--- src/rtl/fila_param_if.sv ---
// ---------------------------------------------------------------------------
// fila_param_if
// Bundles the producer/consumer side of the fila_param queue.
//   master : drives flush_in, data_in, enqueue_in, dequeue_in and
//            observes data_out, out_valid, len_out and the status flags.
//   slave  : the queue itself (the mirror image of master).
// Signals:
//   flush_in         synchronous clear of contents and error flags
//   data_in          word written on an accepted enqueue
//   enqueue_in       level; a rising edge requests one enqueue
//   dequeue_in       level; a rising edge requests one dequeue
//   data_out         last dequeued word
//   out_valid        one-cycle pulse when data_out was updated by a dequeue
//   len_out          current entry count, 0..DEPTH
//   full_out         queue holds DEPTH entries
//   empty_out        queue holds no entries
//   almost_full_out  len_out >= AF_LEVEL of the attached queue
//   overflow_out     sticky: an enqueue was dropped
//   underflow_out    sticky: a dequeue found the queue empty
// ---------------------------------------------------------------------------
interface fila_param_if #(
    parameter int DATA_W = 8,
    parameter int DEPTH  = 8
);
    localparam int LEN_W = $clog2(DEPTH) + 1;

    logic              flush_in;
    logic [DATA_W-1:0] data_in;
    logic              enqueue_in;
    logic              dequeue_in;
    logic [DATA_W-1:0] data_out;
    logic              out_valid;
    logic [LEN_W-1:0]  len_out;
    logic              full_out;
    logic              empty_out;
    logic              almost_full_out;
    logic              overflow_out;
    logic              underflow_out;

    modport master (
        output flush_in, data_in, enqueue_in, dequeue_in,
        input  data_out, out_valid, len_out, full_out, empty_out,
               almost_full_out, overflow_out, underflow_out
    );

    modport slave (
        input  flush_in, data_in, enqueue_in, dequeue_in,
        output data_out, out_valid, len_out, full_out, empty_out,
               almost_full_out, overflow_out, underflow_out
    );
endinterface

--- src/rtl/fila_param.sv ---
// ---------------------------------------------------------------------------
// fila_param
// Parametrised circular FIFO for the 10 kHz control domain. Each operation
// is triggered by a rising edge on enqueue_in or dequeue_in; holding a level
// high yields exactly one operation. Enqueue and dequeue may occur together.
// Ports:
//   clock_10KHz  single clock, all state updates on posedge
//   reset        asynchronous, active-low
//   bus          fila_param_if.slave (data, requests, flush, status outputs)
// Parameters:
//   DATA_W    word width
//   DEPTH     entry count, power of two, >= 2
//   AF_LEVEL  almost_full_out threshold on len_out (1..DEPTH)
// ---------------------------------------------------------------------------
module fila_param #(
    parameter int DATA_W   = 8,
    parameter int DEPTH    = 8,
    parameter int AF_LEVEL = 6
) (
    input  logic        clock_10KHz,
    input  logic        reset,
    fila_param_if.slave bus
);
    localparam int PTR_W = $clog2(DEPTH);
    localparam int LEN_W = PTR_W + 1;

    logic [DATA_W-1:0] mem [DEPTH];
    logic [PTR_W-1:0]  head_q, tail_q;
    logic [LEN_W-1:0]  len_q, len_next;
    logic [DATA_W-1:0] data_q;
    logic              valid_q;
    logic              overflow_q, underflow_q;
    logic              enq_q, deq_q;

    logic enq_req, deq_req;
    logic is_full, is_empty;
    logic do_enq, do_deq;

    assign enq_req  = bus.enqueue_in & ~enq_q;
    assign deq_req  = bus.dequeue_in & ~deq_q;
    assign is_full  = (len_q == LEN_W'(DEPTH));
    assign is_empty = (len_q == '0);

    // A full queue still accepts a write when a read happens on the same
    // edge: the read uses the old head, so a slot is freed in time.
    assign do_enq = enq_req & (~is_full | deq_req);
    assign do_deq = deq_req & ~is_empty;

    // NOTE: every combinational output gets a default first so no latch is inferred.
    always_comb begin
        len_next = len_q;
        case ({do_enq, do_deq})
            2'b10:   len_next = len_q + LEN_W'(1);
            2'b01:   len_next = len_q - LEN_W'(1);
            default: len_next = len_q;
        endcase
    end

    // NOTE: storage has no reset; pointers and len_q are reset, so stale
    // words are unreachable and the array can map onto plain RAM.
    always_ff @(posedge clock_10KHz) begin
        if (do_enq && !bus.flush_in) begin
            mem[tail_q] <= bus.data_in;
        end
    end

    // NOTE: sequential state uses non-blocking assignments only, so every
    // register samples pre-edge values regardless of statement order.
    always_ff @(posedge clock_10KHz or negedge reset) begin
        if (!reset) begin
            head_q      <= '0;
            tail_q      <= '0;
            len_q       <= '0;
            data_q      <= '0;
            valid_q     <= 1'b0;
            overflow_q  <= 1'b0;
            underflow_q <= 1'b0;
            enq_q       <= 1'b0;
            deq_q       <= 1'b0;
        end else begin
            // Edge registers track the inputs even during a flush.
            enq_q <= bus.enqueue_in;
            deq_q <= bus.dequeue_in;

            if (bus.flush_in) begin
                head_q      <= '0;
                tail_q      <= '0;
                len_q       <= '0;
                data_q      <= '0;
                valid_q     <= 1'b0;
                overflow_q  <= 1'b0;
                underflow_q <= 1'b0;
            end else begin
                len_q   <= len_next;
                valid_q <= do_deq;

                if (do_enq) begin
                    tail_q <= tail_q + PTR_W'(1);
                end

                if (do_deq) begin
                    data_q <= mem[head_q];
                    head_q <= head_q + PTR_W'(1);
                end else if (deq_req) begin
                    // Dequeue on empty: no bypass from a same-edge enqueue.
                    data_q      <= '0;
                    underflow_q <= 1'b1;
                end

                if (enq_req && is_full && !deq_req) begin
                    overflow_q <= 1'b1;
                end
            end
        end
    end

    assign bus.data_out        = data_q;
    assign bus.out_valid       = valid_q;
    assign bus.len_out         = len_q;
    assign bus.full_out        = is_full;
    assign bus.empty_out       = is_empty;
    assign bus.almost_full_out = (len_q >= LEN_W'(AF_LEVEL));
    assign bus.overflow_out    = overflow_q;
    assign bus.underflow_out   = underflow_q;
endmodule

--- src/flat_wrapper.sv ---
// flat-port wrapper written by rule: the top's interface ports become plain ports
module fila_param_flat 
#(
    parameter int DATA_W   = 8,
    parameter int DEPTH    = 8,
    parameter int AF_LEVEL = 6
)
  (clock_10KHz, reset, bus_flush_in, bus_data_in, bus_enqueue_in, bus_dequeue_in, bus_data_out, bus_out_valid, bus_len_out, bus_full_out, bus_empty_out, bus_almost_full_out, bus_overflow_out, bus_underflow_out);
  fila_param_if #(.DATA_W(DATA_W), .DEPTH(DEPTH)) bus_i ();
  input  logic clock_10KHz;
  input  logic reset;
  input wire logic [$bits(bus_i.flush_in)-1:0] bus_flush_in;
  input wire logic [$bits(bus_i.data_in)-1:0] bus_data_in;
  input wire logic [$bits(bus_i.enqueue_in)-1:0] bus_enqueue_in;
  input wire logic [$bits(bus_i.dequeue_in)-1:0] bus_dequeue_in;
  output wire logic [$bits(bus_i.data_out)-1:0] bus_data_out;
  output wire logic [$bits(bus_i.out_valid)-1:0] bus_out_valid;
  output wire logic [$bits(bus_i.len_out)-1:0] bus_len_out;
  output wire logic [$bits(bus_i.full_out)-1:0] bus_full_out;
  output wire logic [$bits(bus_i.empty_out)-1:0] bus_empty_out;
  output wire logic [$bits(bus_i.almost_full_out)-1:0] bus_almost_full_out;
  output wire logic [$bits(bus_i.overflow_out)-1:0] bus_overflow_out;
  output wire logic [$bits(bus_i.underflow_out)-1:0] bus_underflow_out;
  assign bus_i.flush_in = bus_flush_in;
  assign bus_i.data_in = bus_data_in;
  assign bus_i.enqueue_in = bus_enqueue_in;
  assign bus_i.dequeue_in = bus_dequeue_in;
  assign bus_data_out = bus_i.data_out;
  assign bus_out_valid = bus_i.out_valid;
  assign bus_len_out = bus_i.len_out;
  assign bus_full_out = bus_i.full_out;
  assign bus_empty_out = bus_i.empty_out;
  assign bus_almost_full_out = bus_i.almost_full_out;
  assign bus_overflow_out = bus_i.overflow_out;
  assign bus_underflow_out = bus_i.underflow_out;
  fila_param #(.DATA_W(DATA_W), .DEPTH(DEPTH), .AF_LEVEL(AF_LEVEL)) u_core (.clock_10KHz(clock_10KHz), .reset(reset), .bus(bus_i));
endmodule
--- config.mk ---
export PLATFORM = ihp-sg13g2
export DESIGN_NAME = fila_param_flat
export DESIGN_NICKNAME = d
export VERILOG_FILES = /design/src/rtl/fila_param_if.sv /design/src/rtl/fila_param.sv /design/src/flat_wrapper.sv
export SDC_FILE = /design/constraint.sdc
export NUM_CORES = 1
export LEC_CHECK = 0
export ABC_CLOCK_PERIOD_IN_PS = 1190
export BUFFER_PORTS_ARGS = -buffer_cell sg13g2_buf_2
export CAP_MARGIN = 20
export CORE_ASPECT_RATIO = 0.75
export CORE_UTILIZATION = 40
export CTS_CLUSTER_SIZE = 8
export DETAILED_ROUTE_END_ITERATION = 12
export HOLD_SLACK_MARGIN = 0.1
export PLACE_DENSITY_LB_ADDON = 0.15
export SYNTH_ARGS = -nofsm -noshare
export SYNTH_HDL_FRONTEND = slang
export SYNTH_SLANG_ARGS = --single-unit
--- constraint.sdc ---
create_clock -name clock_10KHz -period 1.19 [get_ports clock_10KHz]
set_input_delay 0.1785 -clock clock_10KHz [delete_from_list [all_inputs] [get_ports clock_10KHz]]
set_output_delay 0.1785 -clock clock_10KHz [all_outputs]
set_load 0.03 [all_outputs]
==> summary.txt, run 1 <==
STA
  – Post-route clock period utilization: 95.01%
  – Clock skew: 0.008681 ns
  – Least-Margin Pin Slew: between 0.2 and 0.3 ns
  – Final Setup Violations: 0
  – Max-fanout violation count: 1
  – Final setup margin: just under 0.06 ns
  – Fmax: between 800 and 900 MHz
  – Slew headroom: 89.94%
  – Final Max Slew Viols: 0
  – Setup TNS Final: 0 ns
  – Crit path time final: between 1 and 1.5 ns
  – RSZ-0062 raised after global routing: yes
  – Hold Fails Final Rpt: 0

Synth
  – Most common cell in the netlist: dfrbpq_1
  – Synth top cells by count: 87 x dfrbpq_1, 76 x mux2_1, 17 x nor2_1
  – Leading area contributor after synthesis: dfrbpq_1
  – Synth cell types: 30
  – Synth Register Bits: just under 90
  – Cells after Synth: between 200 and 300
  – Yosys top cell area share: between 50 and 60%
  – Mapped Area: between 0.007 and 0.008 mm2
  – Syn_area_per_cell: between 20 and 30 um2
  – Ys Warns: 1
  – Most used flip-flop cell after synthesis: dfrbpq_1
  – Post-synthesis sequential area ratio: between 50% and 60%
  – Ranking of synthesized cells by area: dfrbpq_1 58%, mux2_1 19%, mux4_1 8.3%

Routing
  – Metal4 wire length: 16 um
  – DRT Metal2 WL: approximately 7000 um
  – Max Used Layer: Metal4
  – Via count: between 2000 and 3000
  – Routed WL: around 13000 um
  – First-pass DRT Iterations: 4
  – Drt initial violations: between 100 and 150
  – ANT nets after route: 0
  – Drc violations: 0
  – Average wire per standard cell: roughly 29 um
  – Vias per cell: about 5.7
  – DR WL Metal3: about 5700 um

Critical path
  – CP arrival: 0.95 ns
  – Worst Reg-to-Reg Cells: 7
  – Family with the most delay on the worst path: simple AND/OR/NAND/NOR gates
  – Setup crit start kind: flip-flop
  – CP max stage delay: about 0.25 ns
  – WS Path Type: flip-flop to primary output
  – Worst R2R Setup Slack: slightly below 0.06 ns
  – Worst EP required: roughly 1 ns
  – Bufs and invs on worst path: 3
  – RR Startpoint: u_core.bus.len_out[2]
  – Crit-path slowest cell: or4_1
  – Critical path, cell by cell: buf_8, or4_1, inv_4, buf_8
  – CP max FO: 4
  – Worst R2R End: u_core.bus.len_out[0]
  – Most used cell, CP: buf_8
  – Setup crit end kind: primary output

Clock network
  – Cts bufs inserted: 17
  – Clock Pin Slew Worst Setup and Hold Paths: about 0.03 ns
  – # H-tree levels: 4
  – Max clock buf depth: 2
  – Clock Latency Late Sink: roughly 0.3 ns
  – CTS tree: done
  – Sink Count: 87
  – CTS root buf: buf_8

Floorplan
  – N_taps: 0
  – FP Rows: 30
  – Initial Utilization: about two fifths
  – Die height: around 150 um
  – Area of the die: between 0.02 and 0.03 mm2
  – # IOs: 31
  – Placeable Area: ~0.018 mm2
  – Die X: 191.5 um

Global route
  – Largest net degree at the start of global routing: 17
  – Vias in the first global route: 2836
  – GR Util All Layers: under 10%
  – Gr ovfl total: 0
  – First-pass GRT wire length: around 20000 um
  – Initial antenna violation count: 0

Pwr
  – Sw Ratio: around 16%
  – Share of total power in combinational logic: under 10%
  – Clock share of power: a little under two fifths
  – Lkg Pwr: ~590 nW
  – Sw Pwr: approximately 1.3 mW
  – Maximum vdd drop: between 7000 and 8000 uV
  – Sequential power share: between 50% and 60%
  – PwrDens: around 860 mW/mm2
  – Tot Pwr: around 8.0 mW
  – Int Power: roughly 6.7 mW

Cells and area
  – Fraction of layout cells with a size suffix above 1: between 10% and 20%
  – Fillcell total: approximately 900
  – Final nets: ~440
  – Area Growth Syn to Fin: 26.83%
  – Design area: a little over 0.009 mm2
  – Multi-input gate area: 0.002816 mm2
  – Antenna diodes: 0
  – Sequential Area: 0.004269 mm2

Placement
  – Place WS: around 0.042 ns
  – Number of port buffers: 30
  – Final RePlAce weighted congestion: 0.4522
  – DP HPWL: slightly below 9000 um
  – Area after DPL: ~0.0083 mm2

Worst hold path
  – Hold crit path type: input pin to flip-flop
  – WHS Endpoint: u_core.mem[1][0]
  – Hold_sp: bus_data_in[0]
  – Hold depth: 2

Status
  – Failing checks: max-fanout violations
  – Status: finished with violations

Run
  – Max-cap violation count: 0
==> power groups by stage <==
| stage | sequential, mW | combinational (mW) | clock [mW] |
|---|---|---|---|
| floorplan | 4.34 | 0.415 | 0 |
| global route | 4.33 | 0.670 | 3.23 |
| global placement | 4.35 | 0.560 | 0 |
| finish | 4.31 | 0.612 | 3.05 |
| CTS | 4.31 | 0.587 | 3.10 |
| detailed placement | 4.35 | 0.568 | 0 |
==> final cells by class <==
type                       count  share of cell area, %
multi-input combinational    172                  30.21
sequential                    87                  45.80
clock buffer                  23                  8.505
clock inverter                 9                 0.5255
tie                           64                  4.982
inverter                      11                 0.7007
timing repair buffer          76                  9.284
==> how the worst max path moves through the flow <==
stage	end	depth (start not counted)	from
finish	bus_empty_out	4	u_core.bus.len_out[2]
global route	bus_empty_out	4	u_core.bus.len_out[2]
CTS	bus_empty_out	4	u_core.bus.len_out[2]
detailed placement	u_core.bus.len_out[1]	7	bus_enqueue_in
global placement	u_core.bus.len_out[1]	7	bus_enqueue_in
floorplan	u_core.mem[4][0]	6	u_core.bus.len_out[0]
==> cells in the final DEF (no fill, tap or decap), types with 3 or more instances in the layout <==
cell and instances:
a21oi_1 5, a22oi_1 10, buf_1 28, buf_16 16
buf_2 34, buf_4 5, buf_8 12, dfrbpq_1 83
dfrbpq_2 4, dlygate4sd3_1 4, inv_1 19, mux2_1 76
mux4_1 16, nand2_1 3, nand2b_1 4, nand3_1 5
nand4_1 7, nor2_1 17, nor2b_1 5, nor4_2 3
o21ai_1 3, tiehi 64
==> cell families (layout without fill, tap and decap cells) <==
family	count (synthesis)	in the layout	synth area share [%]
AO/OA/AOI/OAI	20	20	2.834
XOR/XNOR	3	3	0.5925
buffers and inverters	30	119	3.777
flip-flops	87	87	57.99
multiplexers	92	92	27.06
other	1	64	0.09875
AND/OR/NAND/NOR	57	57	7.653
==> per-stage QoR <==
step | std cells | hold slack [ns] | utilization [%]
2_1_floorplan | 353 | 0.2107 | -
3_3_place_gp | 398 | 0.2736 | 46.86
3_5_place_dp | 398 | 0.2763 | 46.86
4_1_cts | 434 | 0.1073 | 51.99
5_1_grt | 442 | 0.1083 | 52.70
6_report | 442 | 0.1270 | 52.70
==> layer usage <==
| metal | vias up | GRT usage, % |
|---|---|---|
| Metal5 | - | 0 |
| Metal4 | 0 | 0 |
| Metal3 | 6 | 10.21 |
| Metal2 | 1158 | 15.33 |
| Metal1 | 1372 | - |
==> flip-flops by register name (all words and copies together), names as in the netlist <==
register and cells:
u_core.mem 64, u_core.bus.data_out 8, u_core.bus.len_out 4, u_core.head_q 3, u_core.tail_q 3, u_core.bus.out_valid 1, u_core.bus.overflow_out 1, u_core.bus.underflow_out 1
u_core.deq_q 1, u_core.enq_q 1
==> timing repair <==
action / in CTS / in global routing
setup endpoints to repair: 1 / 36
hold buffers: 3 / 1
pin swaps: 1 / 3
hold endpoints to repair: 3 / 1
resized for setup: 3 / 10
setup buffers: 1 / 7
Power figures use the tool's default switching activity.
==> inputs of run 2 (changes only) <==
--- a/config.mk
+++ b/config.mk
@@ -9,11 +9,13 @@
 export BUFFER_PORTS_ARGS = -buffer_cell sg13g2_buf_2
 export CAP_MARGIN = 20
 export CORE_ASPECT_RATIO = 0.75
+export CORE_MARGIN = 20
 export CORE_UTILIZATION = 40
 export CTS_CLUSTER_SIZE = 8
 export DETAILED_ROUTE_END_ITERATION = 12
 export HOLD_SLACK_MARGIN = 0.1
 export PLACE_DENSITY_LB_ADDON = 0.15
+export SETUP_SLACK_MARGIN = 0.3
 export SYNTH_ARGS = -nofsm -noshare
 export SYNTH_HDL_FRONTEND = slang
 export SYNTH_SLANG_ARGS = --single-unit
==> summary.txt, run 2 (synthesized netlist as in run 1, its figures left out) <==
Status
  – Status: finished with violations (unchanged)
  – Failing checks: max-fanout violations (unchanged)

STA
  – Fmax: 920.1 MHz (was 884.5 MHz)
  – Slew headroom: 88.56% (was 89.94%)
  – Post-route clock period utilization: 91.33% (was 95.01%)
  – Hold Fails Final Rpt: 0 (unchanged)
  – RSZ-0062 raised after global routing: yes (unchanged)
  – Final Max Slew Viols: 0 (unchanged)
  – Final Setup Violations: 0 (unchanged)
  – Final setup margin: 0.1032 ns (was 0.05937 ns)
  – Setup TNS Final: 0 ns (unchanged)
  – Crit path time final: 1.087 ns (was 1.131 ns)
  – Clock skew: 0.005004 ns (was 0.008681 ns)
  – Max-fanout violation count: 1 (unchanged)
  – Least-Margin Pin Slew: 0.2868 ns (was 0.2522 ns)

Worst hold path
  – Hold crit path type: input pin to asynchronous set/reset pin (was input pin to flip-flop)

Critical path
  – CP Capture Point: u_core.mem[2][4] (was bus_empty_out)
  – Bufs and invs on worst path: 2 (was 3)
  – Family with the most delay on the worst path: simple AND/OR/NAND/NOR gates (unchanged)
  – Worst EP required: 1.37 ns (was 1.01 ns)
  – Crit-path slowest cell: dfrbpq_1 (was or4_1)
  – Critical path, cell by cell: nand2b_2, and3_2, buf_1, nor4_2, buf_8, mux2_1 (was buf_8, or4_1, inv_4, buf_8)
  – Worst Reg-to-Reg Cells: 6 (was 7)
  – RR Startpoint: u_core.deq_q (was u_core.bus.len_out[2])
  – Setup crit end kind: flip-flop (was primary output)
  – CP arrival: 1.26 ns (was 0.95 ns)
  – CP Depth: 6 (was 4)
  – WS Path Type: flip-flop to flip-flop (was flip-flop to primary output)
  – Worst R2R Setup Slack: 0.10 ns (was 0.06 ns)
  – Setup crit start kind: flip-flop (unchanged)
  – Worst R2R End: u_core.mem[2][4] (was u_core.bus.len_out[0])
  – CP max stage delay: 0.18 ns (was 0.25 ns)
  – Setup crit start: u_core.deq_q (was u_core.bus.len_out[2])
  – CP max FO: 8 (was 4)

Pwr
  – Sw Ratio: 16.08% (was 16.11%)
  – Sequential power share: 53.7% (was 54.1%)
  – Sw Pwr: 1.292 mW (was 1.284 mW)
  – Share of total power in combinational logic: 8.6% (was 7.7%)
  – Int Power: 6.740 mW (was 6.686 mW)
  – Maximum vdd drop: 5570 uV (was 7927 uV)
  – PwrDens: 821.5 mW/mm2 (was 855.1 mW/mm2)
  – Clock share of power: 37.7% (was 38.2%)
  – Lkg Pwr: 569.5 nW (was 593.2 nW)

Floorplan
  – N_taps: 0 (unchanged)
  – Die X: 196.5 um (was 191.5 um)
  – Initial Utilization: 41.55% (unchanged)
  – Die height: 157.4 um (was 152.4 um)
  – # IOs: 31 (unchanged)
  – Area of the die: 0.03093 mm2 (was 0.02919 mm2)
  – Placeable Area: 0.01769 mm2 (unchanged)
  – FP Rows: 30 (unchanged)

Routing
  – Routed WL: 12920 um (was 12610 um)
  – Vias per cell: 5.769 (was 5.738)
  – DR WL Metal3: 6456 um (was 5681 um)
  – DRT Metal2 WL: 6357 um (was 6910 um)
  – Max Used Layer: Metal5 (was Metal4)
  – First-pass DRT Iterations: 4 (unchanged)
  – Metal4 wire length: 92 um (was 16 um)
  – Average wire per standard cell: 28.21 um (was 28.52 um)
  – Drc violations: 0 (unchanged)
  – Via count: 2642 (was 2536)
  – Drt initial violations: 106 (was 101)
  – ANT nets after route: 0 (unchanged)

Cells and area
  – Antenna diodes: 0 (unchanged)
  – Fillcell total: 928 (was 924)
  – Most common cell after layout, fill and taps aside: dfrbpq_1 (unchanged)
  – Area Growth Syn to Fin: 33.03% (was 26.83%)
  – Most flops, register: u_core.mem (unchanged)
  – Utilization after layout: 55.27% (was 52.70%)
  – Most frequent cells in the layout: 82 x dfrbpq_1, 76 x mux2_1, 64 x tiehi, 32 x buf_1, 32 x buf_2 (was 83 x dfrbpq_1, 76 x mux2_1, 64 x tiehi, 34 x buf_2, 28 x buf_1)
  – Max FFs per register: 64 (unchanged)
  – Fraction of layout cells with a size suffix above 1: 22.71% (was 17.65%)
  – Final nets: 459 (was 442)

Global route
  – Vias in the first global route: 2895 (was 2836)
  – First-pass GRT wire length: 20170 um (was 20020 um)
  – GR Util All Layers: 5.964% (was 6.261%)
  – Largest net degree at the start of global routing: 17 (unchanged)
  – Initial antenna violation count: 0 (unchanged)
  – Gr ovfl total: 0 (unchanged)

Clock network
  – Cts bufs inserted: 17 (unchanged)
  – # H-tree levels: 4 (unchanged)
  – CTS root buf: buf_8 (unchanged)
  – Sink Count: 87 (unchanged)
  – Clock Latency Late Sink: 0.30 ns (about the same)
  – CTS tree: done (unchanged)
  – Max clock buf depth: 2 (unchanged)
  – Clock Pin Slew Worst Setup and Hold Paths: 0.03 ns (about the same)

Run
  – Max-cap violation count: 0 (unchanged)

Placement
  – Place WS: 0.001642 ns (was 0.04171 ns)
  – Final RePlAce weighted congestion: 0.4684 (was 0.4522)
  – DP HPWL: 8832 um (was 8743 um)
  – Number of port buffers: 30 (unchanged)
==> run 2: layout make-up <==
| type | count | area, um2 | share of cell area (%) |
|---|---|---|---|
| flip-flops and latches | 87 | 4271 | 43.68 |
| multi-input cells | 172 | 2870 | 29.36 |
| repair buffers | 93 | 1265 | 12.93 |
| clock buffers | 22 | 785.6 | 8.035 |
| tie cells | 64 | 464.5 | 4.750 |
| inverters | 11 | 72.58 | 0.7423 |
| clock inverters | 9 | 48.99 | 0.5010 |
==> run 2: per-stage QoR <==
stage	hold WS [ns]	cells	cell area, um2	power (mW)
after floorplan	0.2107	353	7938	4.791
after global placement	0.2736	396	8330	4.920
after detailed placement	0.2750	396	8330	4.924
after CTS	0.1008	448	9582	8.046
after global routing	0.1096	458	9778	8.261
final	0.1119	458	9778	8.033
==> run 2: metal layers <==
metal	vias up	GRT usage, %
Metal1	1409	-
Metal2	1211	13.65
Metal5	-	0
Metal3	20	10.57
Metal4	2	0
==> run 2: repair_timing <==
item / CTS / global route
setup endpoints to repair: 87 / 91
hold buffers: 3 / 0
setup buffers: 18 / 10
pin swaps: 8 / 12
endpoints found under the hold margin: 4 / 0
gates cloned: 0 / 0
resized for setup: 34 / 17
==> run 2: worst reg2reg max path, delay by kind of cell, from the launching register on <==
kind	cells	stage delay, ns
simple gates	3	0.40
buf+inv	2	0.22
mux	1	0.16
flops	1	0.18
==> run 2: worst min-delay path by stage <==
stage | start | to | slack [ns] | depth (start not counted)
2_1_floorplan | bus_dequeue_in | u_core.deq_q | 0.21 | 0
3_3_place_gp | u_core.bus.underflow_out | u_core.bus.underflow_out | 0.27 | 2
3_5_place_dp | u_core.bus.underflow_out | u_core.bus.underflow_out | 0.27 | 2
4_1_cts | reset | u_core.tail_q[0] | 0.10 | 1
5_1_grt | reset | u_core.tail_q[0] | 0.11 | 1
6_report | reset | u_core.bus.len_out[3] | 0.11 | 1
==> run 2: power groups by stage <==
stage                     clock network, mW  registers [mW]  logic (mW)
after global routing                   3.18            4.33       0.748
after detailed placement                  0            4.35       0.573
final                                  3.03            4.32       0.690
after global placement                    0            4.35       0.569
after floorplan                           0            4.34       0.448
after CTS                              3.07            4.32       0.665
==> inputs of run 3 (changes only) <==
--- a/config.mk
+++ b/config.mk
@@ -5,7 +5,7 @@
 export SDC_FILE = /design/constraint.sdc
 export NUM_CORES = 1
 export LEC_CHECK = 0
-export ABC_CLOCK_PERIOD_IN_PS = 1190
+export ABC_CLOCK_PERIOD_IN_PS = 1200
 export BUFFER_PORTS_ARGS = -buffer_cell sg13g2_buf_2
 export CAP_MARGIN = 20
 export CORE_ASPECT_RATIO = 0.75
==> constraint.sdc (replaced) <==
create_clock -name clock_10KHz -period 1.2 [get_ports clock_10KHz]
set_input_delay 0.18 -clock clock_10KHz [delete_from_list [all_inputs] [get_ports clock_10KHz]]
set_output_delay 0.18 -clock clock_10KHz [all_outputs]
set_load 0.03 [all_outputs]
==> summary.txt, run 3 (synthesized netlist as in run 1, its figures left out) <==
Global route
  – Largest net degree at the start of global routing: 17 (unchanged)
  – Gr ovfl total: 0 (unchanged)
  – Vias in the first global route: 2820 (was 2895)
  – GR Util All Layers: 5.942% (was 5.964%)
  – Initial antenna violation count: 0 (unchanged)
  – First-pass GRT wire length: 20040 um (was 20170 um)

Placement
  – Number of port buffers: 30 (unchanged)
  – Final RePlAce weighted congestion: 0.4651 (was 0.4684)
  – Inst Count DP: 395 (was 396)
  – DP HPWL: 8874 um (was 8832 um)

Critical path
  – CP max stage delay: 0.19 ns (was 0.18 ns)
  – CP max FO: 4 (was 8)
  – Setup crit end kind: flip-flop (unchanged)
  – WS Path Type: flip-flop to flip-flop (unchanged)
  – Worst R2R Setup Slack: 0.09 ns (was 0.10 ns)
  – Setup crit start kind: flip-flop (unchanged)
  – Setup crit start: u_core.deq_q (unchanged)
  – Crit-path slowest cell: dfrbpq_1 (unchanged)
  – RR Startpoint: u_core.deq_q (unchanged)
  – Worst EP required: 1.34 ns (was 1.37 ns)
  – CP arrival: 1.25 ns (was 1.26 ns)
  – Critical path, cell by cell: nand2b_2, buf_1, buf_8, buf_2, nand4_1, nor2b_2, a221oi_1 (was nand2b_2, and3_2, buf_1, nor4_2, buf_8, mux2_1)

Routing
  – Drt initial violations: 128 (was 106)
  – Routed WL: 13390 um (was 12920 um)
  – Via count: 2630 (was 2642)
  – First-pass DRT Iterations: 4 (unchanged)
  – Vias per cell: 5.680 (was 5.769)
  – ANT nets after route: 0 (unchanged)
  – Drc violations: 0 (unchanged)
  – Average wire per standard cell: 28.92 um (was 28.21 um)

Cells and area
  – Antenna diodes: 0 (unchanged)
  – Fillcell total: 891 (was 928)
  – Final nets: 463 (was 459)
  – Most frequent cells in the layout: 80 x dfrbpq_1, 76 x mux2_1, 64 x tiehi, 35 x buf_2, 34 x buf_1 (was 82 x dfrbpq_1, 76 x mux2_1, 64 x tiehi, 32 x buf_1, 32 x buf_2)
  – Multi-input gate area: 0.002854 mm2 (was 0.002870 mm2)
  – Area Growth Syn to Fin: 33.72% (was 33.03%)
  – Fraction of layout cells with a size suffix above 1: 22.89% (was 22.71%)
  – Most flops, register: u_core.mem (unchanged)
  – Sequential Area: 0.004275 mm2 (was 0.004271 mm2)
  – Most common cell after layout, fill and taps aside: dfrbpq_1 (unchanged)
  – Non-filler cells, final: 463 (was 458)
  – Max FFs per register: 64 (unchanged)

Floorplan
  – Area of the die: 0.03093 mm2 (unchanged)
  – N_taps: 0 (unchanged)
  – Die X: 196.5 um (unchanged)
  – # IOs: 31 (unchanged)
  – Die height: 157.4 um (unchanged)
  – Placeable Area: 0.01769 mm2 (unchanged)
  – Initial Utilization: 41.55% (unchanged)
  – FP Rows: 30 (unchanged)

STA
  – Clock skew: 0.009305 ns (was 0.005004 ns)
  – Fmax: 900.9 MHz (was 920.1 MHz)
  – Final hold slack: 0.1266 ns (was 0.1119 ns)
  – Post-route clock period utilization: 92.50% (was 91.33%)
  – Hold Fails Final Rpt: 0 (unchanged)
  – Slew headroom: 90.84% (was 88.56%)
  – RSZ-0062 raised after global routing: yes (unchanged)
  – Least-Margin Pin Slew: 0.2296 ns (was 0.2868 ns)
  – Crit path time final: 1.110 ns (was 1.087 ns)
  – Max-fanout violation count: 1 (unchanged)
  – Final Setup Violations: 0 (unchanged)
  – Final Max Slew Viols: 0 (unchanged)

Worst hold path
  – Hold crit path type: input pin to asynchronous set/reset pin (unchanged)

Status
  – Failing checks: max-fanout violations (unchanged)
  – Status: finished with violations (unchanged)

Clock network
  – Clock Pin Slew Worst Setup and Hold Paths: 0.03 ns (about the same)
  – Clock Latency Late Sink: 0.30 ns (about the same)
  – Sink Count: 87 (unchanged)
  – CTS tree: done (unchanged)
  – # H-tree levels: 4 (unchanged)
  – CTS root buf: buf_8 (unchanged)
  – Cts bufs inserted: 17 (unchanged)
  – Max clock buf depth: 2 (unchanged)

Pwr
  – Lkg Pwr: 573.5 nW (was 569.5 nW)
  – PwrDens: 815.3 mW/mm2 (was 821.5 mW/mm2)
  – Maximum vdd drop: 7465 uV (was 5570 uV)
  – Tot Pwr: 8.014 mW (was 8.033 mW)

Run
  – Max-cap violation count: 0 (unchanged)
==> run 3: repair_timing <==
item                                    4_1_cts  5_1_grt
pin swaps                                    13        7
hold endpoints to repair                      4        0
gates resized for setup                      32       25
hold buffers                                  3        0
endpoints found under the setup margin       88       90
setup buffers                                23       10
==> run 3: worst paths after layout <==
path / end / cells past startpoint
worst min register to register: u_core.bus.overflow_out / 2
worst min-delay path: u_core.tail_q[0] / 1
worst max register to register: u_core.bus.len_out[2] / 7
worst max-delay path: u_core.bus.len_out[2] / 7
max in group asynchronous: u_core.deq_q / 2
min in group clock_10KHz: u_core.mem[3][5] / 2
==> run 3: report_power, final <==
| group | total [mW] | switching (mW) | internal, mW |
|---|---|---|---|
| combinational | 0.725 | 0.278 | 0.447 |
| sequential | 4.28 | 0.0748 | 4.20 |
| clock | 3.01 | 0.937 | 2.07 |
==> run 3: metrics by stage <==
stage | setup TNS [ns] | util (%) | area (um2) | setup WS (ns)
2_1_floorplan | -0.04740 | - | 7934 | -0.002008
3_3_place_gp | 0 | 47.05 | 8323 | 0.04307
3_5_place_dp | 0 | 47.05 | 8323 | 0.05302
4_1_cts | 0 | 54.17 | 9584 | 0.1066
5_1_grt | 0 | 55.56 | 9829 | 0.03448
6_report | 0 | 55.56 | 9829 | 0.09001
==> run 3: cell type report <==
type	count	share of cell area (%)
clock buffer	23	8.067
clock inverter	9	0.4984
inverter	11	0.7384
multi-input combinational	172	29.04
sequential	87	43.49
tie	64	4.726
timing repair buffer	97	13.44
==> run 3: metal layers <==
| metal | wire (um) | vias up | GRT usage [%] |
|---|---|---|---|
| Metal1 | - | 1424 | - |
| Metal2 | 7171 | 1177 | 14.09 |
| Metal3 | 6101 | 29 | 10.16 |
| Metal4 | 119 | 0 | 0 |
| Metal5 | 0 | - | 0 |
==> run 3: worst max-delay path, delay by kind of cell (launching register included) <==
kind | cells | cell delay, ns
AND/OR/NAND/NOR | 3 | 0.37
buffers and inverters | 3 | 0.24
AO/OA/AOI/OAI | 1 | 0.16
flip-flops | 1 | 0.19
